--- src/rtl/epp_pkg.sv ---
// Shared types and constants for the EPP slave bridge and the register map behind it.
package epp_pkg;

  localparam int unsigned EPP_DW = 8;

  typedef logic [EPP_DW-1:0] epp_byte_t;

  typedef enum logic [2:0] {
    IDLE     = 3'd0,
    ADDR_WR  = 3'd1,
    ADDR_RD  = 3'd2,
    DATA_WR  = 3'd3,
    DATA_RD  = 3'd4,
    WAIT_ACK = 3'd5,
    DONE     = 3'd6
  } epp_state_e;

  localparam epp_byte_t ADDR_LED = 8'h01;

  // Address register post-increment; 8'hFF wraps to 8'h00 by width.
  function automatic epp_byte_t addr_next(input epp_byte_t a);
    return a + epp_byte_t'(1);
  endfunction

endpackage

--- src/rtl/epp_reg_bridge_if.sv ---
// Internal register bus between the EPP bridge (master) and peripheral register slaves.
interface epp_reg_bridge_if;
  import epp_pkg::*;

  epp_byte_t reg_addr;
  epp_byte_t reg_wdata;
  logic      reg_we;
  logic      reg_re;
  epp_byte_t reg_rdata;
  logic      reg_ack;

  modport master (
    output reg_addr, reg_wdata, reg_we, reg_re,
    input  reg_rdata, reg_ack
  );

  modport slave (
    input  reg_addr, reg_wdata, reg_we, reg_re,
    output reg_rdata, reg_ack
  );
endinterface

--- src/rtl/epp_sync.sv ---
// Multi-bit flop-chain synchroniser; resets to all-ones so idle-high strobes read as inactive.
module epp_sync #(
  parameter int unsigned WIDTH  = 1,
  parameter int unsigned STAGES = 2
) (
  input  logic             clk,
  input  logic             rst_n,
  input  logic [WIDTH-1:0] d_i,
  output logic [WIDTH-1:0] q_o
);

  localparam int unsigned NS = (STAGES < 2) ? 2 : STAGES;

  logic [NS-1:0][WIDTH-1:0] sync_q;

  always_ff @(posedge clk or negedge rst_n) begin
    if (!rst_n) begin
      sync_q <= '1;
    end else begin
      sync_q <= {sync_q[NS-2:0], d_i};
    end
  end

  assign q_o = sync_q[NS-1];

endmodule

--- src/rtl/epp_reg_bridge.sv ---
// Digilent EPP slave: synchronises host strobes, holds the address register and maps
// data cycles onto single-cycle register-bus requests with ack and timeout.
module epp_reg_bridge
  import epp_pkg::*;
#(
  parameter int unsigned SYNC_STAGES  = 2,
  parameter int unsigned ACK_TIMEOUT  = 16,
  parameter bit          AUTO_INC     = 1'b0,
  parameter epp_byte_t   TIMEOUT_DATA = 8'hFF
) (
  input  logic             clk,
  input  logic             reset_n,
  input  logic             EppAstb,
  input  logic             EppDstb,
  input  logic             EppWr,
  output logic             EppWait,
  input  epp_byte_t        EppDB_i,
  output epp_byte_t        EppDB_o,
  output logic             EppDB_oe,
  epp_reg_bridge_if.master bus,
  output logic             timeout_err
);

  localparam int unsigned STAGES = (SYNC_STAGES < 2) ? 2 : SYNC_STAGES;
  localparam int unsigned TO     = (ACK_TIMEOUT < 1) ? 1 : ACK_TIMEOUT;
  localparam int unsigned CNT_W  = $clog2(TO + 1);
  localparam logic [CNT_W-1:0] CNT_LAST = CNT_W'(TO - 1);

  logic astb_s, dstb_s, wr_s;

  epp_sync #(
    .WIDTH  (3),
    .STAGES (STAGES)
  ) u_sync (
    .clk   (clk),
    .rst_n (reset_n),
    .d_i   ({EppAstb, EppDstb, EppWr}),
    .q_o   ({astb_s, dstb_s, wr_s})
  );

  epp_state_e       state_q,   state_d;
  epp_byte_t        addr_q,    addr_d;
  epp_byte_t        wdata_q,   wdata_d;
  epp_byte_t        dbo_q,     dbo_d;
  epp_byte_t        sample_q,  sample_d;
  logic             oe_q,      oe_d;
  logic             wait_q,    wait_d;
  logic             we_q,      we_d;
  logic             re_q,      re_d;
  logic             terr_q,    terr_d;
  logic             is_data_q, is_data_d;
  logic             is_read_q, is_read_d;
  logic [CNT_W-1:0] cnt_q,     cnt_d;

  always_ff @(posedge clk or negedge reset_n) begin
    if (!reset_n) begin
      state_q   <= IDLE;
      addr_q    <= '0;
      wdata_q   <= '0;
      dbo_q     <= '0;
      sample_q  <= '0;
      oe_q      <= 1'b0;
      wait_q    <= 1'b0;
      we_q      <= 1'b0;
      re_q      <= 1'b0;
      terr_q    <= 1'b0;
      is_data_q <= 1'b0;
      is_read_q <= 1'b0;
      cnt_q     <= '0;
    end else begin
      state_q   <= state_d;
      addr_q    <= addr_d;
      wdata_q   <= wdata_d;
      dbo_q     <= dbo_d;
      sample_q  <= sample_d;
      oe_q      <= oe_d;
      wait_q    <= wait_d;
      we_q      <= we_d;
      re_q      <= re_d;
      terr_q    <= terr_d;
      is_data_q <= is_data_d;
      is_read_q <= is_read_d;
      cnt_q     <= cnt_d;
    end
  end

  always_comb begin
    state_d   = state_q;
    addr_d    = addr_q;
    wdata_d   = wdata_q;
    dbo_d     = dbo_q;
    sample_d  = sample_q;
    oe_d      = oe_q;
    wait_d    = wait_q;
    we_d      = 1'b0;
    re_d      = 1'b0;
    terr_d    = terr_q;
    is_data_d = is_data_q;
    is_read_d = is_read_q;
    cnt_d     = cnt_q;

    unique case (state_q)
      // Address strobe wins when both strobes are seen low together.
      IDLE: begin
        if (!astb_s) begin
          sample_d  = EppDB_i;
          is_data_d = 1'b0;
          is_read_d = wr_s;
          state_d   = wr_s ? ADDR_RD : ADDR_WR;
        end else if (!dstb_s) begin
          sample_d  = EppDB_i;
          is_data_d = 1'b1;
          is_read_d = wr_s;
          state_d   = wr_s ? DATA_RD : DATA_WR;
        end
      end

      ADDR_WR: begin
        addr_d  = sample_q;
        wait_d  = 1'b1;
        state_d = DONE;
      end

      ADDR_RD: begin
        dbo_d   = addr_q;
        oe_d    = 1'b1;
        wait_d  = 1'b1;
        state_d = DONE;
      end

      DATA_WR: begin
        wdata_d = sample_q;
        we_d    = 1'b1;
        cnt_d   = '0;
        state_d = WAIT_ACK;
      end

      DATA_RD: begin
        re_d    = 1'b1;
        cnt_d   = '0;
        state_d = WAIT_ACK;
      end

      // Ack is checked before the timeout so a last-cycle ack still counts.
      WAIT_ACK: begin
        if (bus.reg_ack) begin
          if (is_read_q) begin
            dbo_d = bus.reg_rdata;
            oe_d  = 1'b1;
          end
          wait_d  = 1'b1;
          state_d = DONE;
        end else if (cnt_q == CNT_LAST) begin
          if (is_read_q) begin
            dbo_d = TIMEOUT_DATA;
            oe_d  = 1'b1;
          end
          terr_d  = 1'b1;
          wait_d  = 1'b1;
          state_d = DONE;
        end else begin
          cnt_d = cnt_q + CNT_W'(1);
        end
      end

      DONE: begin
        if (is_data_q ? dstb_s : astb_s) begin
          wait_d  = 1'b0;
          oe_d    = 1'b0;
          state_d = IDLE;
          if (AUTO_INC && is_data_q) begin
            addr_d = addr_next(addr_q);
          end
        end
      end

      default: begin
        state_d = IDLE;
      end
    endcase
  end

  assign EppWait       = wait_q;
  assign EppDB_o       = dbo_q;
  assign EppDB_oe      = oe_q;
  assign timeout_err   = terr_q;
  assign bus.reg_addr  = addr_q;
  assign bus.reg_wdata = wdata_q;
  assign bus.reg_we    = we_q;
  assign bus.reg_re    = re_q;

endmodule

--- src/flat_wrapper.sv ---
// flat-port wrapper written by rule: the top's interface ports become plain ports
module epp_reg_bridge_flat import epp_pkg::*;
#(
  parameter int unsigned SYNC_STAGES  = 2,
  parameter int unsigned ACK_TIMEOUT  = 16,
  parameter bit          AUTO_INC     = 1'b0,
  parameter epp_byte_t   TIMEOUT_DATA = 8'hFF
)
  (clk, reset_n, EppAstb, EppDstb, EppWr, EppWait, EppDB_i, EppDB_o, EppDB_oe, timeout_err, bus_reg_addr, bus_reg_wdata, bus_reg_we, bus_reg_re, bus_reg_rdata, bus_reg_ack);
  epp_reg_bridge_if bus_i ();
  input  logic clk;
  input  logic reset_n;
  input  logic EppAstb;
  input  logic EppDstb;
  input  logic EppWr;
  output logic EppWait;
  input  epp_byte_t EppDB_i;
  output epp_byte_t EppDB_o;
  output logic EppDB_oe;
  output logic timeout_err;
  output wire logic [$bits(bus_i.reg_addr)-1:0] bus_reg_addr;
  output wire logic [$bits(bus_i.reg_wdata)-1:0] bus_reg_wdata;
  output wire logic [$bits(bus_i.reg_we)-1:0] bus_reg_we;
  output wire logic [$bits(bus_i.reg_re)-1:0] bus_reg_re;
  input wire logic [$bits(bus_i.reg_rdata)-1:0] bus_reg_rdata;
  input wire logic [$bits(bus_i.reg_ack)-1:0] bus_reg_ack;
  assign bus_reg_addr = bus_i.reg_addr;
  assign bus_reg_wdata = bus_i.reg_wdata;
  assign bus_reg_we = bus_i.reg_we;
  assign bus_reg_re = bus_i.reg_re;
  assign bus_i.reg_rdata = bus_reg_rdata;
  assign bus_i.reg_ack = bus_reg_ack;
  epp_reg_bridge #(.SYNC_STAGES(SYNC_STAGES), .ACK_TIMEOUT(ACK_TIMEOUT), .AUTO_INC(AUTO_INC), .TIMEOUT_DATA(TIMEOUT_DATA)) u_core (.clk(clk), .reset_n(reset_n), .EppAstb(EppAstb), .EppDstb(EppDstb), .EppWr(EppWr), .EppWait(EppWait), .EppDB_i(EppDB_i), .EppDB_o(EppDB_o), .EppDB_oe(EppDB_oe), .bus(bus_i), .timeout_err(timeout_err));
endmodule
--- config.mk ---
export PLATFORM = asap7
export DESIGN_NAME = epp_reg_bridge_flat
export DESIGN_NICKNAME = d
export VERILOG_FILES = /design/src/rtl/epp_pkg.sv /design/src/rtl/epp_reg_bridge_if.sv /design/src/rtl/epp_sync.sv /design/src/rtl/epp_reg_bridge.sv /design/src/flat_wrapper.sv
export SDC_FILE = /design/constraint.sdc
export NUM_CORES = 1
export LEC_CHECK = 0
export BUFFER_PORTS_ARGS = -buffer_cell BUFx2_ASAP7_75t_R
export CAP_MARGIN = 20
export CORE_ASPECT_RATIO = 1.2
export CORE_MARGIN = 1
export CORE_UTILIZATION = 45
export CORNER = BC
export DETAILED_ROUTE_END_ITERATION = 7
export PLACE_DENSITY = 0.68
export SLEW_MARGIN = 0
export SYNTH_ARGS = -nofsm -noshare
export SYNTH_HDL_FRONTEND = slang
export SYNTH_SLANG_ARGS = --single-unit
--- constraint.sdc ---
# times in ps, capacitances in fF
create_clock -name clk -period 230 [get_ports clk]
set_input_delay 23 -clock clk [delete_from_list [all_inputs] [get_ports clk]]
set_output_delay 23 -clock clk [all_outputs]
set_load 1 [all_outputs]
--- asap7_excerpts/config.mk ---
# Some lines of asap7/config.mk
# The design's config.mk overrides what is set with ?=.
export DONT_USE_CELLS          = *x1p*_ASAP7* *xp*_ASAP7*
export DONT_USE_CELLS          += SDF* ICG*
export IO_PLACER_H             ?= M4
export IO_PLACER_V             ?= M5
export MIN_ROUTING_LAYER       ?= M2
export MIN_CLK_ROUTING_LAYER   ?= M4
export MAX_ROUTING_LAYER       ?= M7
--- asap7_excerpts/tech.lef ---
# Some lines of asap7/lef/asap7_tech_1x_201209.lef
LAYER M1
  TYPE ROUTING ;
  DIRECTION VERTICAL ;
  PITCH 0.036 ;
  WIDTH 0.018 ;
END M1
LAYER M2
  TYPE ROUTING ;
  DIRECTION HORIZONTAL ;
  WIDTH 0.018 ;
  PITCH 0.045 0.036 ;
END M2
LAYER M3
  TYPE ROUTING ;
  DIRECTION VERTICAL ;
  PITCH 0.036 ;
  WIDTH 0.018 ;
END M3
LAYER M4
  TYPE ROUTING ;
  DIRECTION HORIZONTAL ;
  PITCH 0.048 ;
  WIDTH 0.024 ;
END M4
LAYER M5
  TYPE ROUTING ;
  DIRECTION VERTICAL ;
  PITCH 0.048 ;
  WIDTH 0.024 ;
END M5
LAYER M6
  TYPE ROUTING ;
  DIRECTION HORIZONTAL ;
  PITCH 0.064 ;
  WIDTH 0.032 ;
END M6
LAYER M7
  TYPE ROUTING ;
  DIRECTION VERTICAL ;
  PITCH 0.064 ;
  WIDTH 0.032 ;
  TYPE ROUTING ;
  DIRECTION VERTICAL ;
END M7
# Some lines of asap7/lef/asap7sc7p5t_28_R_1x_220121a.lef
SITE asap7sc7p5t
  CLASS CORE ;
  SIZE 0.054 BY 0.270 ;
END asap7sc7p5t
--- asap7_excerpts/setRC.tcl ---
# Some lines of asap7/setRC.tcl
# Resistance in kohm and capacitance in fF, per um of wire. Final timing uses extracted values instead.
set_layer_rc -layer M2 -resistance 4.62311E-02 -capacitance 1.84542E-01
set_layer_rc -layer M3 -resistance 3.63251E-02 -capacitance 1.53955E-01
set_layer_rc -layer M4 -resistance 2.03083E-02 -capacitance 1.89434E-01
set_layer_rc -layer M5 -resistance 1.93005E-02 -capacitance 1.71593E-01
set_layer_rc -layer M6 -resistance 1.18619E-02 -capacitance 1.76146E-01
set_layer_rc -layer M7 -resistance 1.25311E-02 -capacitance 1.47030E-01
set_wire_rc -signal -resistance 3.23151E-02 -capacitance 1.73323E-01
set_wire_rc -clock -resistance 5.13971E-02 -capacitance 1.44549E-01
--- asap7_excerpts/cells.lib ---
/* Parts of the Liberty data used for synthesis and timing (excerpt, values as in the source). It
   holds, for a selection of cell families, the type with the most total area after synthesis of the
   first run. Some cells of the worst setup path after synthesis of the first run are included.
   Delay tables are given for some arcs of that path. Of an arc's conditions, only those that set
   its delay on the path are kept. Further tables are examples, with their first few index points
   only. All files have the units and conditions of the first. Everything else is left out. */
/* asap7/lib/NLDM/asap7sc7p5t_INVBUF_RVT_FF_nldm_220122.lib.gz */
library (asap7sc7p5t_INVBUF_RVT_FF_nldm_211120) {
  delay_model : table_lookup;
  capacitive_load_unit (1,ff);
  leakage_power_unit : "1pW";
  time_unit : "1ps";
  voltage_unit : "1V";
  nom_temperature : 0;
  nom_voltage : 0.77;
  operating_conditions (PVT_0P77V_0C) {
    process : 1;
    temperature : 0;
    voltage : 0.77;
  }
  lu_table_template (delay_template_7x7_x1) {
    variable_1 : input_net_transition;
    variable_2 : total_output_net_capacitance;
  }
  cell (BUFx12f_ASAP7_75t_R) {
    area : 0.26244;
    pin (Y) {
      direction : output;
      function : "A";
      timing () {
        related_pin : "A";
        timing_sense : positive_unate;
        timing_type : combinational;
        cell_fall (delay_template_7x7_x1) {
          index_1 ("5, 10, 20, 40, 80, 160, 320");
          index_2 ("5.76, 11.52, 23.04, 46.08, 92.16, 184.32, 368.64");
          values ( \
            "12.252, 13.9989, 16.9135, 22.1278, 31.9075, 51.2091, 89.6831", \
            "13.8548, 15.603, 18.5397, 23.7199, 33.5404, 52.8436, 91.3182", \
            "16.8647, 18.6264, 21.5805, 26.7748, 36.5894, 55.8234, 94.3049", \
            "21.2243, 23.0763, 26.1282, 31.413, 41.3017, 60.529, 99.0054", \
            "27.3667, 29.3252, 32.5475, 37.9913, 47.9343, 67.343, 105.668", \
            "35.987, 38.1467, 41.6004, 47.2449, 57.2506, 76.5994, 115.15", \
            "48.4865, 50.9096, 54.6943, 60.816, 71.0482, 90.4158, 128.824" \
          );
        }
      }
    }
    pin (A) {
      direction : input;
      capacitance : 2.60175;
    }
  }
}
/* asap7/lib/NLDM/asap7sc7p5t_OA_RVT_FF_nldm_211120.lib.gz */
library (asap7sc7p5t_OA_RVT_FF_nldm_211120) {
  lu_table_template (delay_template_7x7_x1) {
    variable_1 : input_net_transition;
    variable_2 : total_output_net_capacitance;
  }
  cell (OA21x2_ASAP7_75t_R) {
    area : 0.10206;
    leakage_power () {
      value : 118.393;
    }
    pin (Y) {
      direction : output;
      function : "(A1 * B) + (A2 * B)";
      timing () {
        related_pin : "B";
        timing_sense : positive_unate;
        timing_type : combinational;
        when : "(A1 * !A2)";
        cell_rise (delay_template_7x7_x1) {
          index_1 ("5, 10, 20, 40, 80, 160, 320");
          index_2 ("1.44, 2.88, 5.76, 11.52, 23.04, 46.08, 92.16");
          values ( \
            "16.2206, 18.7715, 23.1502, 31.1067, 46.4611, 76.8978, 137.659", \
            "17.1387, 19.688, 24.067, 32.0298, 47.3849, 77.8255, 138.587", \
            "18.9316, 21.4773, 25.8598, 33.8223, 49.1643, 79.6105, 140.368", \
            "21.713, 24.3251, 28.7729, 36.8195, 52.1936, 82.6403, 143.418", \
            "25.7161, 28.3808, 32.8934, 40.9589, 56.4464, 86.9932, 147.727", \
            "31.0501, 33.8855, 38.5195, 46.6284, 62.1785, 92.6434, 153.608", \
            "37.5161, 40.666, 45.6937, 54.1401, 69.7116, 100.244, 161.192" \
          );
        }
      }
    }
    pin (A1) {
      direction : input;
      capacitance : 0.618357;
    }
    pin (A2) {
      direction : input;
      capacitance : 0.64849;
    }
    pin (B) {
      direction : input;
      capacitance : 0.636321;
    }
  }
}
/* asap7/lib/NLDM/asap7sc7p5t_SIMPLE_RVT_FF_nldm_211120.lib.gz */
library (asap7sc7p5t_SIMPLE_RVT_FF_nldm_250407) {
  cell (NAND2x1_ASAP7_75t_R) {
    area : 0.08748;
    cell_leakage_power : 73.0228;
    leakage_power () {
      value : 73.0228;
    }
    pin (Y) {
      direction : output;
      function : "(!A) + (!B)";
    }
    pin (A) {
      direction : input;
      capacitance : 1.07898;
    }
    pin (B) {
      direction : input;
      capacitance : 1.08055;
    }
  }
}
/* asap7/lib/NLDM/asap7sc7p5t_SEQ_RVT_FF_nldm_220123.lib */
library (asap7sc7p5t_SEQ_RVT_FF_nldm_220123) {
  lu_table_template (delay_template_7x7) {
    variable_1 : input_net_transition;
    variable_2 : total_output_net_capacitance;
  }
  power_lut_template (passive_power_template_7x1) {
    variable_1 : input_transition_time;
  }
  cell (DFFASRHQNx1_ASAP7_75t_R) {
    area : 0.37908;
    leakage_power () {
      value : 190.671;
    }
    pin (QN) {
      direction : output;
      function : "IQN";
      timing () {
        related_pin : "CLK";
        timing_sense : non_unate;
        timing_type : rising_edge;
        cell_fall (delay_template_7x7) {
          index_1 ("5, 10, 20, 40, 80, 160, 320");
          index_2 ("0.72, 1.44, 2.88, 5.76, 11.52, 23.04, 46.08");
          values ( \
            "36.5224, 40.4407, 46.7566, 56.3899, 71.9257, 99.6584, 153.253", \
            "38.0546, 41.9779, 48.2945, 57.9249, 73.4601, 101.169, 154.744", \
            "40.8568, 44.7739, 51.0991, 60.73, 76.2625, 103.966, 157.508", \
            "45.0069, 48.9207, 55.2367, 64.8754, 80.4174, 108.155, 161.747", \
            "50.5199, 54.4289, 60.7485, 70.3828, 85.9414, 113.695, 167.257", \
            "57.7569, 61.6462, 67.9493, 77.5765, 93.1119, 120.851, 174.49", \
            "66.8251, 70.6945, 76.9778, 86.5942, 102.135, 129.85, 183.41" \
          );
        }
      }
    }
    pin (CLK) {
      direction : input;
      capacitance : 0.503152;
      internal_power () {
        when : "(!D * !RESETN * !SETN * !QN)";
        rise_power (passive_power_template_7x1) {
          index_1 ("5, 10");
          values ( \
            "0.3345, 0.32966" \
          );
        }
      }
    }
    pin (D) {
      direction : input;
      capacitance : 0.623429;
    }
    pin (RESETN) {
      direction : input;
      capacitance : 0.802909;
    }
    pin (SETN) {
      direction : input;
      capacitance : 1.16446;
    }
    ff (IQN,IQNN) {
      clear : "!SETN";
      clocked_on : "CLK";
      next_state : "!D";
      preset : "!RESETN";
    }
  }
}
After elaboration in Yosys (flattened, before gate mapping):

Cells that the tools add are included.

* output and inout port bits: 29
* flip-flop bits (word level): 53
* input port bits: 22
* word-level logic and storage cells: 78

* add/sub/neg operators: 1
* equality and inequality tests: 14
* bitwise operators: 1
* reduce and logical (&&, ||, !) cells: 14
* mux-type cells: 33

Operators with widths (count)
* 2-to-1 mux 8 bit: 6
* 2-to-1 mux 3 bit: 6
* AND reduction 3 bit: 6
* case mux 8 bit (2 select lines): 1
* case mux 3 bit (5 select lines): 1
* 2-to-1 mux 1 bit: 13
* 2-to-1 mux 5 bit: 2
* case mux 5 bit (2 select lines): 1
* == test 3 bit (second input constant): 3
* == test 3 x 2 -> 1 bit (second input constant): 2
* inequality test 2 bit (second input constant): 3
* case mux 1 bit (3 select lines): 2
* nonzero test 3 bit: 2
* adder 5 x 1 -> 5 bit (second input constant): 1
* == test 5 x 4 -> 1 bit (second input constant): 1
* inequality test 2 x 1 -> 1 bit (second input constant): 2
* nonzero test 2 bit: 2
* OR reduction 2 bit: 2
* == test 3 x 1 -> 1 bit (second input constant): 1
* zero test 3 bit: 1
* inequality test 3 x 2 -> 1 bit (second input constant): 1
* inequality test 3 bit (second input constant): 1
* 2-to-1 mux 2 bit: 1
* AND reduction 2 bit: 1
* NOT 1 bit: 1

Longest topological paths before layout:

Gate-level depths: netlist of the first run.

* word-level depth: 4
* mapped depth: 8
* mapped depth without buffers: 6

Hierarchy:

Synthesis of the first run repeated with hierarchy kept, for this count alone.

* cell total of the unflattened synthesis: 253
* area, all modules: 37.835 um^2

By module, submodules not included
* epp_reg_bridge: seq. area each 17.817 um^2, area each 34.861 um^2, cells each 237, times used 1
* epp_sync: seq. area each 2.274 um^2, area each 2.974 um^2, cells each 16, times used 1

Worst setup path after synthesis of the first run:

OpenSTA, ideal clock, no wires.

* path kind: register to register
* start: reg u_core.cnt_q[0]
* end: reg u_core.dbo_q[0], in the netlist u_core.EppDB_o[0]
* required time: 215.4 ps
* path buffers: 3
* setup time: 14.6 ps
* path slack: 29.0 ps
* clock period less this slack: 201.0 ps
* arrival: 186.4 ps
* cell stages (with the launch flop): 9
* path through: DFFASRHQNx1 -> BUFx6f -> OR4x1 -> OR2x2 -> AO32x1 -> BUFx6f -> BUFx12f -> NAND2x1 -> OA21x2

* longest elaborated chain between the ends: 3

RTL lines
* start, declared: RTL line epp_reg_bridge.sv:53 `logic [CNT_W-1:0] cnt_q, cnt_d;`
* start signal, assigned: RTL line epp_reg_bridge.sv:83 `cnt_q <= cnt_d;`
* == test 5 x 4 -> 1 bit: RTL line epp_reg_bridge.sv:153 `end else if (cnt_q == CNT_LAST) begin`
* inequality test 3 x 2 -> 1 bit (no source line)
* AND reduction 3 bit (no source line)
* end signal, assigned: RTL line epp_reg_bridge.sv:74 `dbo_q <= dbo_d;`
* end, declared: RTL line epp_reg_bridge.sv:44 `epp_byte_t dbo_q, dbo_d;`

Every way passes these cells.
A chain may end at the register's enable or synchronous reset.

Final worst setup path of the first run:

* start: reg u_core.cnt_q[2]
* end: reg u_core.dbo_q[7], in the netlist u_core.EppDB_o[7]

Same word-level chain as after synthesis.

Use of the excerpt's cells after synthesis of the first run:

Cells by type
* DFFASRHQNx1: count 53, area of all instances 20.091 um^2
* OA21x2: count 40, area of all instances 4.082 um^2
* NAND2x1: count 34, area of all instances 2.974 um^2
* BUFx12f: count 1, area of all instances 0.262 um^2
* other types (24): count 132, area of all instances 10.570 um^2
* total: count 260, area of all instances 37.981 um^2

Slew, load and delay along the worst setup path after synthesis of the first run:

OpenSTA, ideal clock, no wires.

* path kind: register to register
* launch clock arrival: 0.0 ps

Arc by arc
* DFFASRHQNx1: arc CLK to QN, edges rise to fall, input transition 0.0 ps, fanout 1, load capacitance 1.33 fF, arc delay 38.3 ps, output arrival 38.3 ps
* BUFx6f: arc A to Y, edges fall to fall, input transition 18.3 ps, fanout 7, load capacitance 6.18 fF, arc delay 17.8 ps, output arrival 56.1 ps
* OR4x1: arc D to Y, edges fall to fall, input transition 8.9 ps, fanout 3, load capacitance 1.78 fF, arc delay 30.1 ps, output arrival 86.2 ps
* OR2x2: arc B to Y, edges fall to fall, input transition 15.6 ps, fanout 3, load capacitance 2.17 fF, arc delay 20.7 ps, output arrival 106.8 ps
* AO32x1: arc A3 to Y, edges fall to fall, input transition 9.9 ps, fanout 1, load capacitance 1.33 fF, arc delay 25.1 ps, output arrival 131.9 ps
* BUFx6f: arc A to Y, edges fall to fall, input transition 11.6 ps, fanout 7, load capacitance 9.08 fF, arc delay 17.1 ps, output arrival 149.0 ps
* BUFx12f: arc A to Y, edges fall to fall, input transition 11.2 ps, fanout 10, load capacitance 7.11 fF, arc delay 14.6 ps, output arrival 163.6 ps
* NAND2x1: arc B to Y, edges fall to rise, input transition 7.2 ps, fanout 1, load capacitance 0.64 fF, arc delay 6.7 ps, output arrival 170.3 ps
* OA21x2: arc B to Y, edges rise to rise, input transition 12.5 ps, fanout 1, load capacitance 0.62 fF, arc delay 16.1 ps, output arrival 186.4 ps

* arrival: 186.4 ps
* required time: 215.4 ps
* path slack: 29.0 ps

==> results of run 1 <==
==> sequential cells by signal (all words and copies together) (netlist names), 3 cells and up <==
name / flops
u_core.u_sync.q_o: 3
u_core.state_q: 3
u_core.bus.reg_wdata: 8
u_core.bus.reg_addr: 8
u_core.EppDB_o: 8
u_core.cnt_q: 5
u_core.sample_q: 8
u_core.u_sync.sync_q: 3
==> how the worst max path moves through the flow <==
stage	depth (start not counted)	to	startpoint	slack (ps)
finish	6	u_core.EppDB_o[7]$_DFFE_PN0P_	u_core.cnt_q[2]$_DFFE_PN0P_	30
global route	6	u_core.EppDB_o[5]$_DFFE_PN0P_	u_core.cnt_q[2]$_DFFE_PN0P_	22
CTS	6	u_core.EppDB_o[7]$_DFFE_PN0P_	u_core.cnt_q[2]$_DFFE_PN0P_	29
detailed placement	6	u_core.EppDB_o[7]$_DFFE_PN0P_	u_core.cnt_q[2]$_DFFE_PN0P_	35
global placement	6	u_core.EppDB_o[7]$_DFFE_PN0P_	u_core.cnt_q[2]$_DFFE_PN0P_	37
floorplan	8	u_core.EppDB_o[0]$_DFFE_PN0P_	u_core.cnt_q[0]$_DFFE_PN0P_	29
==> layout make-up <==
| class | count | share of cell area (%) |
|---|---|---|
| flip-flops and latches | 53 | 41.81 |
| repair buffers | 84 | 13.05 |
| clock buffers | 8 | 1.881 |
| well taps | 72 | 4.369 |
| tie cells | 53 | 4.824 |
| multi-input cells | 147 | 30.07 |
| inverters | 44 | 4.005 |
==> synth_stat cells, drive strengths merged <==
cell       instances  area (um2)
TIEHI              1     0.04374
DFFASRHQN         53       20.09
XNOR2              2      0.3208
OR4                3      0.3208
NOR2              12       1.050
AOI211             1      0.1750
AND5               1      0.1166
NAND2             34       2.974
AOI21              4      0.4666
AND2               3      0.2624
INV               44       1.925
OA21              40       4.082
AO21              12       1.050
AOI22              2      0.2916
OR2                2      0.1750
OR3               15       1.443
OAI22              1      0.1458
AO32               1      0.1166
OA211              2      0.2333
OAI21              5      0.5832
AND4               2      0.2041
AND3               5      0.4374
BUF               15       1.473
==> worst max-delay path: cells and delay by family, from the launching register on <==
family	cells	cell delay, ps
AO/OA/AOI/OAI	2	40
buffers and inverters	1	24
flip-flops	1	55
AND/OR/NAND/NOR	3	67
==> stage by stage <==
stage | setup WS, ps | cells | hold WS [ps]
3_3_place_gp | 36.58 | 429 | 24.05
3_5_place_dp | 35.12 | 429 | 24.12
4_1_cts | 29.08 | 455 | 0.6104
2_1_floorplan | 28.95 | 312 | -2.792
6_report | 29.65 | 461 | 1.779
5_1_grt | 21.53 | 461 | 0.4082
==> power groups by stage <==
stage                     clock (mW)  sequential, mW  combinational [mW]
after global placement             0           0.643               0.801
after floorplan                    0           0.630               0.678
final                          0.202           0.631               0.811
after global routing           0.212           0.641               0.857
after detailed placement           0           0.644               0.806
after CTS                      0.204           0.633               0.815
==> placed cells by master, fill, tap and decap left out <==
| cell type | count |
|---|---|
| NOR2x1 | 12 |
| NAND2x1 | 34 |
| OAI21x1 | 5 |
| BUFx3 | 10 |
| AOI21x1 | 4 |
| XNOR2x2 | 2 |
| BUFx12 | 2 |
| DFFASRHQNx1 | 53 |
| OR2x2 | 2 |
| AOI22x1 | 2 |
| OR4x1 | 2 |
| OA211x2 | 2 |
| AOI211x1 | 1 |
| AND5x1 | 1 |
| INVx1 | 44 |
| AND4x1 | 2 |
| OR3x1 | 12 |
| OAI22x1 | 1 |
| AO32x1 | 1 |
| OA21x2 | 40 |
| OR3x4 | 3 |
| AND3x1 | 5 |
| OR4x2 | 1 |
| AO21x1 | 12 |
| AND2x2 | 3 |
| TIEHIx1 | 53 |
| BUFx2 | 80 |
==> routing by layer <==
| metal | vias to the layer above | share of wire [%] | wire length [um] |
|---|---|---|---|
| M3 | 106 | 48 | 301 |
| M1 | 1031 | - | - |
| M6 | 0 | 0 | 0 |
| M2 | 1386 | 42 | 261 |
| M4 | 25 | 6.2 | 39 |
| M7 | - | 0 | 0 |
| M5 | 0 | 3.5 | 22 |
==> cell families after synthesis <==
| group | synth area share (%) |
|---|---|
| compound gates | 18.81 |
| xor+xnor | 0.8445 |
| buf+inv | 8.944 |
| flops | 52.90 |
| other cells | 0.1152 |
| simple gates | 18.39 |
==> results.env, run 1 <==
CLKLATENCYLATEPIN_PS=42
TIMING.CRITICAL_PATH.SLOWEST_STAGE_CELL='DFFASRHQNx1'
WORST_SETUP_HOLD_PATH_CLK_SLEW_PS=33
POST_DP_HPWL_UM=465.5
FILLERS=468
TIMING.CRITICAL_PATH.SLOWEST_CELL_DELAY_PS=55
SYN_TO_FINAL_GROWTH_PCT=26.53
SW_FRAC_OF_TOTAL_PCT=35.44
FINAL-HOLD-VIOLATION-COUNT=0
MAX_CAPACITANCE_VIOLATION_TOTAL=0
POSTROUTEWIRELENGTH_UM=625
FP.DIEW_UM=10.39
ANT_NETS=0
CTS-HTREE-LEVELS=2
POSTLAYOUTCELLAREA_UM2=48.06
CORE_AREA_UM2=80.83
YOSYSWARNINGS=1
POWER.SHARE.CLOCK_PCT=12.3
M3_USAGE_PCT=12.55
FMAXACHIEVABLE_GHz=4.991
GRT.TOTAL_USAGE_PCT=6.390
WORSTSETUPENDPOINTTYPE='register'
P_PER_AREA_mW_PER_MM2=34200
DESTINATION_OF_THE_WORST_REGISTER_TO_REGISTER_TIMING_PATH='u_core.EppDB_o[7]$_DFFE_PN0P_'
GRT_USE_M2_PCT=14.66
WORST-SLEW-PIN-TRANSITION_PS=119.9
FIN_NETS=410
STATUS='finished clean'
GRT_FIRST_PASS_WIRELENGTH_MM=1.068
FINAL_CORE_UTIL_PCT=59.45
TRITONCTS='done'
POST_CTS.REPAIR.SETUP_BUFFERS=0
GR-USAGE-M4_PCT=2.082
CRITICAL_PATH_CELL_BY_CELL='OR4x1 > OR2x2 > AO32x1 > BUFx3 > NAND2x1 > OA21x2'
CP-START-KIND='register'
FLOORPLAN.ROWS=36
FINAL_SETUP_FAILS=0
DIEHEIGHT_UM=12.06
HOLD_PATH_CLASS='input pin to register'
FIN_CRIT_SH_PCT=87.11
DRT-INITIAL-DRC-COUNT=51
TOP_LEVEL_PORTS=51
DEPTH_OF_THE_WORST_HOLD_TIMING_PATH=3
POST_DRT_VIA_CELL_RATIO=5.527
MIN_TO='u_core.sample_q[2]$_DFFE_PN0P_'
POST_CTS_RESIZE_COUNT=0
POST_SYNTH.CELL_AREA_AVG_UM2=0.1461
TRITONCTS.NUM_BUFFERS=5
P_LEAK_nW=23.13
TIMING.FINAL.CRIT_PERIOD_PS=200.3
POWER.SHARE.COMBINATIONAL_PCT=49.3
WORST-ENDPOINT-REQUIRED_PS=262
SYNTH_CELL_TYPE_COUNT=28
IO_BUFFER_COUNT=50
REGTOREGSTARTPOINT='u_core.cnt_q[2]$_DFFE_PN0P_'
GRT.BUSIEST_LAYER='M2'
VIAS=2548
TNS_PS=0
YOSYS_REGISTER_BITS=53
NETSWITCHINGPOWER_mW=0.5826
FF_LATCH_AREA_UM2=20.09
CTS_SINK_COUNT=53
REG2REGPATHDEPTH=6
INITIAL_UTILIZATION_PCT=46.99
MULTIINPUTGATEAREA_UM2=14.45
SLEW-LIMIT-HEADROOM_PCT=62.52
GLOBALROUTE.TOTALOVERFLOW=0
RSZ0062_AT_GRT='no'
SHARE_SEQ_OF_TOTAL_POWER_PCT=38.4
ANTENNA_CELLS=0
LARGEST_NET_DEGREE_AT_THE_START_OF_GLOBAL_ROUTING=36
TIMING.CRITICAL_PATH.ARRIVAL_PS=232
TIMING.CRITICAL_PATH.FANOUT_MAX=16
CTS-ROOT-BUF='BUFx2'
SYN-CELL-AREA_UM2=37.98
NUMBER_OF_INSTANCES_IN_THE_SYNTHESIZED_NETLIST=260
FIRST_GLOBAL_VIAS=2427
DRIVE_ABOVE_1_SHARE_PCT=37.28
PLACEMENT.CELL_AREA_UM2=45.40
HOLDBUFCOUNTCTS=18
DIE_AREA_UM2=125.3
DRT-PASS1-ITER-COUNT=4
TOTAL_POWER_mW=1.644
WORSTHOLDSTART='EppDB_i[2]'
IRDROPWORSTVDD_mV=7.540
CRIT_TYPE='register to register'
WL_PER_CELL_UM=1.356
SYNTH.YOSYS.SEQ_AREA_SHARE_PCT=52.90
FINCLKSKEW_PS=4.095
INTERNAL_POWER_mW=1.061
CTS-ROOT-TO-SINK-BUFFERS=2
R2R_SLACK_PS=30
DRT_DRC_VIOLATIONS_LEFT=0
GP_CONGESTION=0.5336
SLEW_VIOLATIONS=0
Note: power is estimated with default switching activity, not from simulation.
==> inputs of run 2 (changes only) <==
- PLACE_DENSITY: 0.68 -> 0.7
- clock period: 230 -> 160 ps (I/O delays scaled with it)
==> results.env, run 2 (synthesis results as in run 1) <==
P_PER_AREA_mW_PER_MM2=49070  # was 34200 mW/mm2
LAYOUT.CELLS.MOST_COMMON='BUFx2'  # unchanged
LARGEST_NET_DEGREE_AT_THE_START_OF_GLOBAL_ROUTING=26  # was 36
TIMING.CRITICAL_PATH.FANOUT_MAX=8  # was 16
FMAXACHIEVABLE_GHz=5.464  # was 4.991 GHz
SYN_TO_FINAL_GROWTH_PCT=43.03  # was 26.53%
POST_DP_HPWL_UM=521.2  # was 465.5 um
CTS-ROOT-TO-SINK-BUFFERS=2  # unchanged
RSZ0062_AT_GRT='yes'  # was no
TOP_LEVEL_PORTS=51  # unchanged
SLEW_VIOLATIONS=0  # unchanged
MAX_CAPACITANCE_VIOLATION_TOTAL=0  # unchanged
TIMING.CRITICAL_PATH.ARRIVAL_PS=216  # was 232 ps
CTS-ROOT-BUF='BUFx2'  # unchanged
DIEHEIGHT_UM=12.06  # unchanged
SLEW-LIMIT-HEADROOM_PCT=80.92  # was 62.52%
TIMING.CRITICAL_PATH.SLOWEST_STAGE_CELL='DFFASRHQNx1'  # unchanged
TRITONCTS='done'  # unchanged
GP_CONGESTION=0.5418  # was 0.5336
POST_DRT_VIA_CELL_RATIO=5.608  # was 5.527
FIRST_GLOBAL_VIAS=2706  # was 2427
GR-USAGE-M4_PCT=2.370  # was 2.082%
GRT.BUSIEST_LAYER='M3'  # was M2
WORST-SLEW-PIN-TRANSITION_PS=61.07  # was 119.9 ps
DRT-INITIAL-DRC-COUNT=6  # was 51
FINAL_SETUP_FAILS=43  # was 0
FLOORPLAN.ROWS=36  # unchanged
DETAILEDPLACE.WORSTSLACK_PS=-17.58  # was 35.12 ps
MOSTFREQUENTLAYOUTCELLS='BUFx2 (85), DFFASRHQNx1 (53), TIEHIx1 (53)'  # was BUFx2 (80), DFFASRHQNx1 (53), TIEHIx1 (53)
CRIT_TYPE='register to register'  # unchanged
ANTENNA_CELLS=0  # unchanged
FIN_NETS=451  # was 410
M3_USAGE_PCT=15.47  # was 12.55%
HOLD_PATH_CLASS='input pin to register'  # unchanged
DRT_DRC_VIOLATIONS_LEFT=0  # unchanged
WORST_SETUP_HOLD_PATH_CLK_SLEW_PS=38  # was 33 ps
GRT_FIRST_PASS_WIRELENGTH_MM=1.181  # was 1.068 mm
FINAL.HOLD.WORST_SLACK_PS=3.280  # was 1.779 ps
TIMING.CRITICAL_PATH.SLOWEST_CELL_DELAY_PS=49  # was 55 ps
DIE_AREA_UM2=125.3  # unchanged
CLKLATENCYLATEPIN_PS=44  # was 42 ps
TIMING.FINAL.CRIT_PERIOD_PS=183.0  # was 200.3 ps
CORE_AREA_UM2=80.83  # unchanged
VIAS=2815  # was 2548
FINAL-HOLD-VIOLATION-COUNT=0  # unchanged
P_LEAK_nW=30.59  # was 23.13 nW
CRITICAL_PATH_CELL_BY_CELL='OR4x1 > OR2x2 > AO32x1 > BUFx6f > NAND2x1 > OA21x2'  # was OR4x1 > OR2x2 > AO32x1 > BUFx3 > NAND2x1 > OA21x2
ANT_NETS=0  # unchanged
FP.DIEW_UM=10.39  # unchanged
INITIAL_UTILIZATION_PCT=46.99  # unchanged
GRT_USE_M2_PCT=14.41  # was 14.66%
SETUP_WS_PS=-23.03  # was 29.65 ps
FINCLKSKEW_PS=4.992  # was 4.095 ps
CTS-HTREE-LEVELS=2  # unchanged
STATUS='finished with violations'  # was finished clean
TRITONCTS.NUM_BUFFERS=5  # unchanged
CTS_SINK_COUNT=53  # unchanged
FIN_CRIT_SH_PCT=114.4  # was 87.11%
WORST-ENDPOINT-REQUIRED_PS=193  # was 262 ps
GLOBALROUTE.TOTALOVERFLOW=0  # unchanged
WORSTSETUPENDPOINTTYPE='register'  # unchanged
DRIVE_ABOVE_1_SHARE_PCT=49.53  # was 37.28%
VIOLATED_CHECKS='negative setup slack'
IO_BUFFER_COUNT=50  # unchanged
POSTROUTEWIRELENGTH_UM=725  # was 625 um
R2R_SLACK_PS=-23  # was 30 ps
GRT.TOTAL_USAGE_PCT=7.219  # was 6.390%
DRT-PASS1-ITER-COUNT=2  # was 4
IRDROPWORSTVDD_mV=11.00  # was 7.540 mV
CP-START-KIND='register'  # unchanged
WL_PER_CELL_UM=1.444  # was 1.356 um
==> run 2: changes by cell type in the layout (fill, tap and decap cells not counted), moves of 8 or more <==
cell / before / now
NAND2x1: 34 / 21
BUFx3: 10 / 26
BUFx6f: 0 / 18
NAND2x2: 0 / 13
NOR2x2: 0 / 8
NOR2x1: 12 / 4
==> run 2: layout make-up <==
type / count / area, um2
Tie cell: 53 / 2.318
Clock buffer: 6 / 0.5978
Multi-Input combinational cell: 147 / 16.05
Sequential cell: 53 / 20.09
Fill cell: 436 / 26.51
Inverter: 44 / 1.983
Clock inverter: 2 / 0.1895
Timing Repair Buffer: 125 / 10.99
Tap cell: 72 / 2.100
==> run 2: path summary, 6_finish.rpt <==
kind / start / endpoint / depth (start not counted)
setup / recovery: u_core.cnt_q[0]$_DFFE_PN0P_ / u_core.EppDB_o[6]$_DFFE_PN0P_ / 6
max in group asynchronous: reset_n / u_core.u_sync.q_o[1]$_DFF_PN1_ / 5
hold / removal: EppDB_i[6] / u_core.sample_q[6]$_DFFE_PN0P_ / 4
min in group asynchronous: reset_n / u_core.bus.reg_wdata[3]$_DFFE_PN0P_ / 5
hold reg to reg: u_core.u_sync.sync_q[0]$_DFF_PN1_ / u_core.u_sync.q_o[0]$_DFF_PN1_ / 1
setup reg to reg: u_core.cnt_q[0]$_DFFE_PN0P_ / u_core.EppDB_o[6]$_DFFE_PN0P_ / 6
==> run 2: worst max-delay path, delay by kind of cell (launching register included) <==
family	cells	cell delay, ps
buffers and inverters	1	19
and+or+nand+nor	3	60
DFF	1	49
AOI/OAI and AO/OA	2	42
==> run 2: where the power goes <==
group          internal, mW  total [mW]  switching, mW
Combinational         0.821        1.47          0.646
Sequential            0.771       0.933          0.162
Clock                0.0965       0.265          0.169
==> run 2: repair_timing <==
item / in CTS / in global routing
setup buffers: 3 / 3
gates resized for setup: 22 / 19
pin swaps: 7 / 6
endpoints found under the hold margin: 28 / 1
setup endpoints to repair: 42 / 44
hold buffers: 28 / 1
gates cloned: 2 / 2
==> run 2: per-layer routing <==
layer | wire, um | share of wire, % | up-vias
M1 | - | - | 1113
M2 | 259 | 36 | 1549
M3 | 381 | 53 | 124
M4 | 51 | 7.0 | 29
M5 | 31 | 4.3 | 0
M6 | 0 | 0 | 0
M7 | 0 | 0 | -
==> run 2: stage by stage <==
stage                     TNS [ps]  util (%)  instance area [um2]  instances  total power, mW
after floorplan             -324.0         -                40.96        312            1.924
after global placement      -241.8     60.17                48.64        456            2.230
after detailed placement    -297.8     60.17                48.64        456            2.246
after CTS                   -487.2     65.53                52.97        497            2.599
after global routing        -772.6     67.21                54.33        502            2.758
final                       -570.8     67.21                54.33        502            2.666
==> inputs of run 3 (changes only) <==
- CORE_UTILIZATION: 45 -> 46
- PLACE_DENSITY: 0.7 -> 0.69
- clock period: 160 -> 228 ps (I/O delays scaled with it)
==> results.env, run 3 (synthesis results as in run 1) <==
POWER.SHARE.COMBINATIONAL_PCT=50.3  # was 55.0%
FLOORPLAN.ROWS=36  # unchanged
SHARE_SEQ_OF_TOTAL_POWER_PCT=39.3  # was 35.0%
GRT.TOTAL_USAGE_PCT=6.499  # was 7.219%
TIMING.CRITICAL_PATH.SLOWEST_CELL_DELAY_PS=57  # was 49 ps
FINAL-HOLD-VIOLATION-COUNT=0  # unchanged
IRDROPWORSTVDD_mV=7.371  # was 11.00 mV
P_PER_AREA_mW_PER_MM2=33840  # was 49070 mW/mm2
WORSTHOLDSTART='EppDB_i[4]'  # was EppDB_i[6]
REGTOREGSTARTPOINT='u_core.cnt_q[2]$_DFFE_PN0P_'  # was u_core.cnt_q[0]$_DFFE_PN0P_
FIRST_GLOBAL_VIAS=2435  # was 2706
DIEHEIGHT_UM=11.95  # was 12.06 um
STATUS='finished clean'  # was finished with violations
POSTROUTEWIRELENGTH_UM=610  # was 725 um
MIN_TO='u_core.sample_q[4]$_DFFE_PN0P_'  # was u_core.sample_q[6]$_DFFE_PN0P_
SLEW_VIOLATIONS=0  # unchanged
TIMING.CRITICAL_PATH.SLOWEST_STAGE_CELL='DFFASRHQNx1'  # unchanged
NETSWITCHINGPOWER_mW=0.5930  # was 0.9774 mW
SW_FRAC_OF_TOTAL_PCT=36.51  # was 36.67%
GR-USAGE-M4_PCT=2.383  # was 2.370%
DRT-INITIAL-DRC-COUNT=34  # was 6
GRT.BUSIEST_LAYER='M3'  # unchanged
POST_CTS_RESIZE_COUNT=0  # was 22
HOLD_PATH_CLASS='input pin to register'  # unchanged
FILLERS=457  # was 436
SETUP_CRIT_START='u_core.cnt_q[2]$_DFFE_PN0P_'  # was u_core.cnt_q[0]$_DFFE_PN0P_
DRT-PASS1-ITER-COUNT=2  # unchanged
REG2REGPATHDEPTH=6  # unchanged
CTS-HTREE-LEVELS=2  # unchanged
VIAS=2501  # was 2815
ANT_NETS=0  # unchanged
POST_DRT_VIA_CELL_RATIO=5.402  # was 5.608
WORST_SETUP_HOLD_PATH_CLK_SLEW_PS=37  # was 38 ps
ANTENNA_CELLS=0  # unchanged
SLEW-LIMIT-HEADROOM_PCT=68.69  # was 80.92%
LARGEST_NET_DEGREE_AT_THE_START_OF_GLOBAL_ROUTING=29  # was 26
INITIAL_UTILIZATION_PCT=47.29  # was 46.99%
WORSTSETUPENDPOINTTYPE='register'  # unchanged
CLKLATENCYLATEPIN_PS=44  # about the same
CTS-ROOT-TO-SINK-BUFFERS=2  # unchanged
DESTINATION_OF_THE_WORST_REGISTER_TO_REGISTER_TIMING_PATH='u_core.EppDB_o[0]$_DFFE_PN0P_'  # was u_core.EppDB_o[6]$_DFFE_PN0P_
POWER.SHARE.CLOCK_PCT=10.4  # was 10.0%
CTS_SINK_COUNT=53  # unchanged
M3_USAGE_PCT=13.69  # was 15.47%
FIN_NETS=412  # was 451
CRIT_TYPE='register to register'  # unchanged
POST_CTS.REPAIR.SETUP_BUFFERS=0  # was 3
GP_CONGESTION=0.5388  # was 0.5418
DIE_AREA_UM2=123.0  # was 125.3 um2
FINCLKSKEW_PS=5.523  # was 4.992 ps
CORE_AREA_UM2=80.31  # was 80.83 um2
TIMING.CRITICAL_PATH.ARRIVAL_PS=234  # was 216 ps
WORST-ENDPOINT-REQUIRED_PS=258  # was 193 ps
FP.DIEW_UM=10.29  # was 10.39 um
POST_DP_HPWL_UM=465.3  # was 521.2 um
DETAILEDPLACE.WORSTSLACK_PS=32.52  # was -17.58 ps
IO_BUFFER_COUNT=50  # unchanged
TIMING.CRITICAL_PATH.FANOUT_MAX=16  # was 8
CRITICAL_PATH.TOP_DELAY_FAMILY='simple AND/OR/NAND/NOR gates'  # unchanged
TRITONCTS='done'  # unchanged
TNS_PS=0  # was -570.8 ps
SYN_TO_FINAL_GROWTH_PCT=26.37  # was 43.03%
TRITONCTS.NUM_BUFFERS=5  # unchanged
MOSTFREQUENTLAYOUTCELLS='BUFx2 (81), DFFASRHQNx1 (53), TIEHIx1 (53)'  # was BUFx2 (85), DFFASRHQNx1 (53), TIEHIx1 (53)
FINAL_SETUP_FAILS=0  # was 43
CRITICAL_PATH.N_BUFFERS_INVERTERS=1  # unchanged
WL_PER_CELL_UM=1.317  # was 1.444 um
DRIVE_ABOVE_1_SHARE_PCT=37.60  # was 49.53%
P_LEAK_nW=22.98  # was 30.59 nW
R2R_SLACK_PS=23  # was -23 ps
CRITICAL_PATH_CELL_BY_CELL='OR4x1 > OR2x2 > AO32x1 > BUFx3 > NAND2x1 > OA21x2'  # was OR4x1 > OR2x2 > AO32x1 > BUFx6f > NAND2x1 > OA21x2
FIN_CRIT_SH_PCT=89.69  # was 114.4%
GLOBALROUTE.TOTALOVERFLOW=0  # unchanged
DEPTH_OF_THE_WORST_HOLD_TIMING_PATH=3  # was 4
FMAXACHIEVABLE_GHz=4.890  # was 5.464 GHz
GRT_FIRST_PASS_WIRELENGTH_MM=1.056  # was 1.181 mm
RSZ0062_AT_GRT='no'  # was yes
TIMING.FINAL.CRIT_PERIOD_PS=204.5  # was 183.0 ps
CP-START-KIND='register'  # unchanged
INTERNAL_POWER_mW=1.031  # was 1.688 mW
CTS-ROOT-BUF='BUFx2'  # unchanged
SETUP_WS_PS=23.50  # was -23.03 ps
TOP_LEVEL_PORTS=51  # unchanged
GRT_USE_M2_PCT=13.63  # was 14.41%
DRT_DRC_VIOLATIONS_LEFT=0  # unchanged
MAX_CAPACITANCE_VIOLATION_TOTAL=0  # unchanged
WORST-SLEW-PIN-TRANSITION_PS=100.2  # was 61.07 ps
LAYOUT.CELLS.MOST_COMMON='BUFx2'  # unchanged
==> run 3: cell types whose count changed in the layout (fill, tap and decap cells not counted), moves of 2 or more <==
cell | before | now
AND3x1 | 3 | 5
NOR2x2 | 8 | 0
BUFx6f | 18 | 0
NAND2x1 | 21 | 34
NAND2x2 | 13 | 0
BUFx3 | 26 | 10
INVx1 | 42 | 44
BUFx2 | 85 | 81
NOR2x1 | 4 | 12
==> run 3: repair_timing <==
| action | 4_1_cts | 5_1_grt |
|---|---|---|
| endpoints found under the hold margin | 30 | 2 |
| setup endpoints to repair | 0 | 0 |
| hold buffers | 24 | 2 |
==> run 3: per-layer routing <==
metal	wire length [um]	vias up
M1	-	1035
M2	238	1329
M3	293	112
M4	47	25
M5	30	0
M6	0	0
M7	0	-
==> run 3: worst max-delay path by stage <==
stage	end	slack, ps	cells after the start
after CTS	u_core.EppDB_o[0]$_DFFE_PN0P_	24	6
after floorplan	u_core.EppDB_o[0]$_DFFE_PN0P_	27	8
after global routing	u_core.EppDB_o[0]$_DFFE_PN0P_	18	6
final	u_core.EppDB_o[0]$_DFFE_PN0P_	23	6
after global placement	u_core.EppDB_o[7]$_DFFE_PN0P_	35	6
after detailed placement	u_core.EppDB_o[0]$_DFFE_PN0P_	33	6
==> run 3: layout make-up <==
type	instances	area, um2	share of cell area (%)
Multi-Input combinational cell	147	14.45	30.10
Inverter	44	1.925	4.010
Timing Repair Buffer	86	6.415	13.37
Clock buffer	6	0.5395	1.124
Tie cell	53	2.318	4.830
Clock inverter	2	0.1604	0.3341
Tap cell	72	2.100	4.374
Sequential cell	53	20.09	41.86
==> run 3: worst reg2reg max path: cells and delay by family (launching register included) <==
family	cells	stage delay, ps
simple gates	3	70
compound gates	2	40
flops	1	57
buf+inv	1	24
==> run 3: per-stage QoR <==
| stage | utilization (%) | hold WS, ps | power, mW | area [um2] | std cells |
|---|---|---|---|---|---|
| 6_report | 59.77 | 2.834 | 1.624 | 48.00 | 463 |
| 5_1_grt | 59.77 | 0.6255 | 1.693 | 48.00 | 463 |
| 2_1_floorplan | - | -2.992 | 1.319 | 40.26 | 312 |
| 4_1_cts | 59.59 | 0.2436 | 1.633 | 47.85 | 461 |
| 3_5_place_dp | 56.54 | 23.92 | 1.462 | 45.40 | 429 |
| 3_3_place_gp | 56.54 | 23.85 | 1.456 | 45.40 | 429 |
==> run 3: power by group through the flow <==
stage	combinational (mW)	clock, mW	sequential, mW
after floorplan	0.684	0	0.635
after global placement	0.808	0	0.649
after detailed placement	0.812	0	0.650
after CTS	0.824	0.170	0.639
after global routing	0.865	0.180	0.648
final	0.817	0.169	0.638
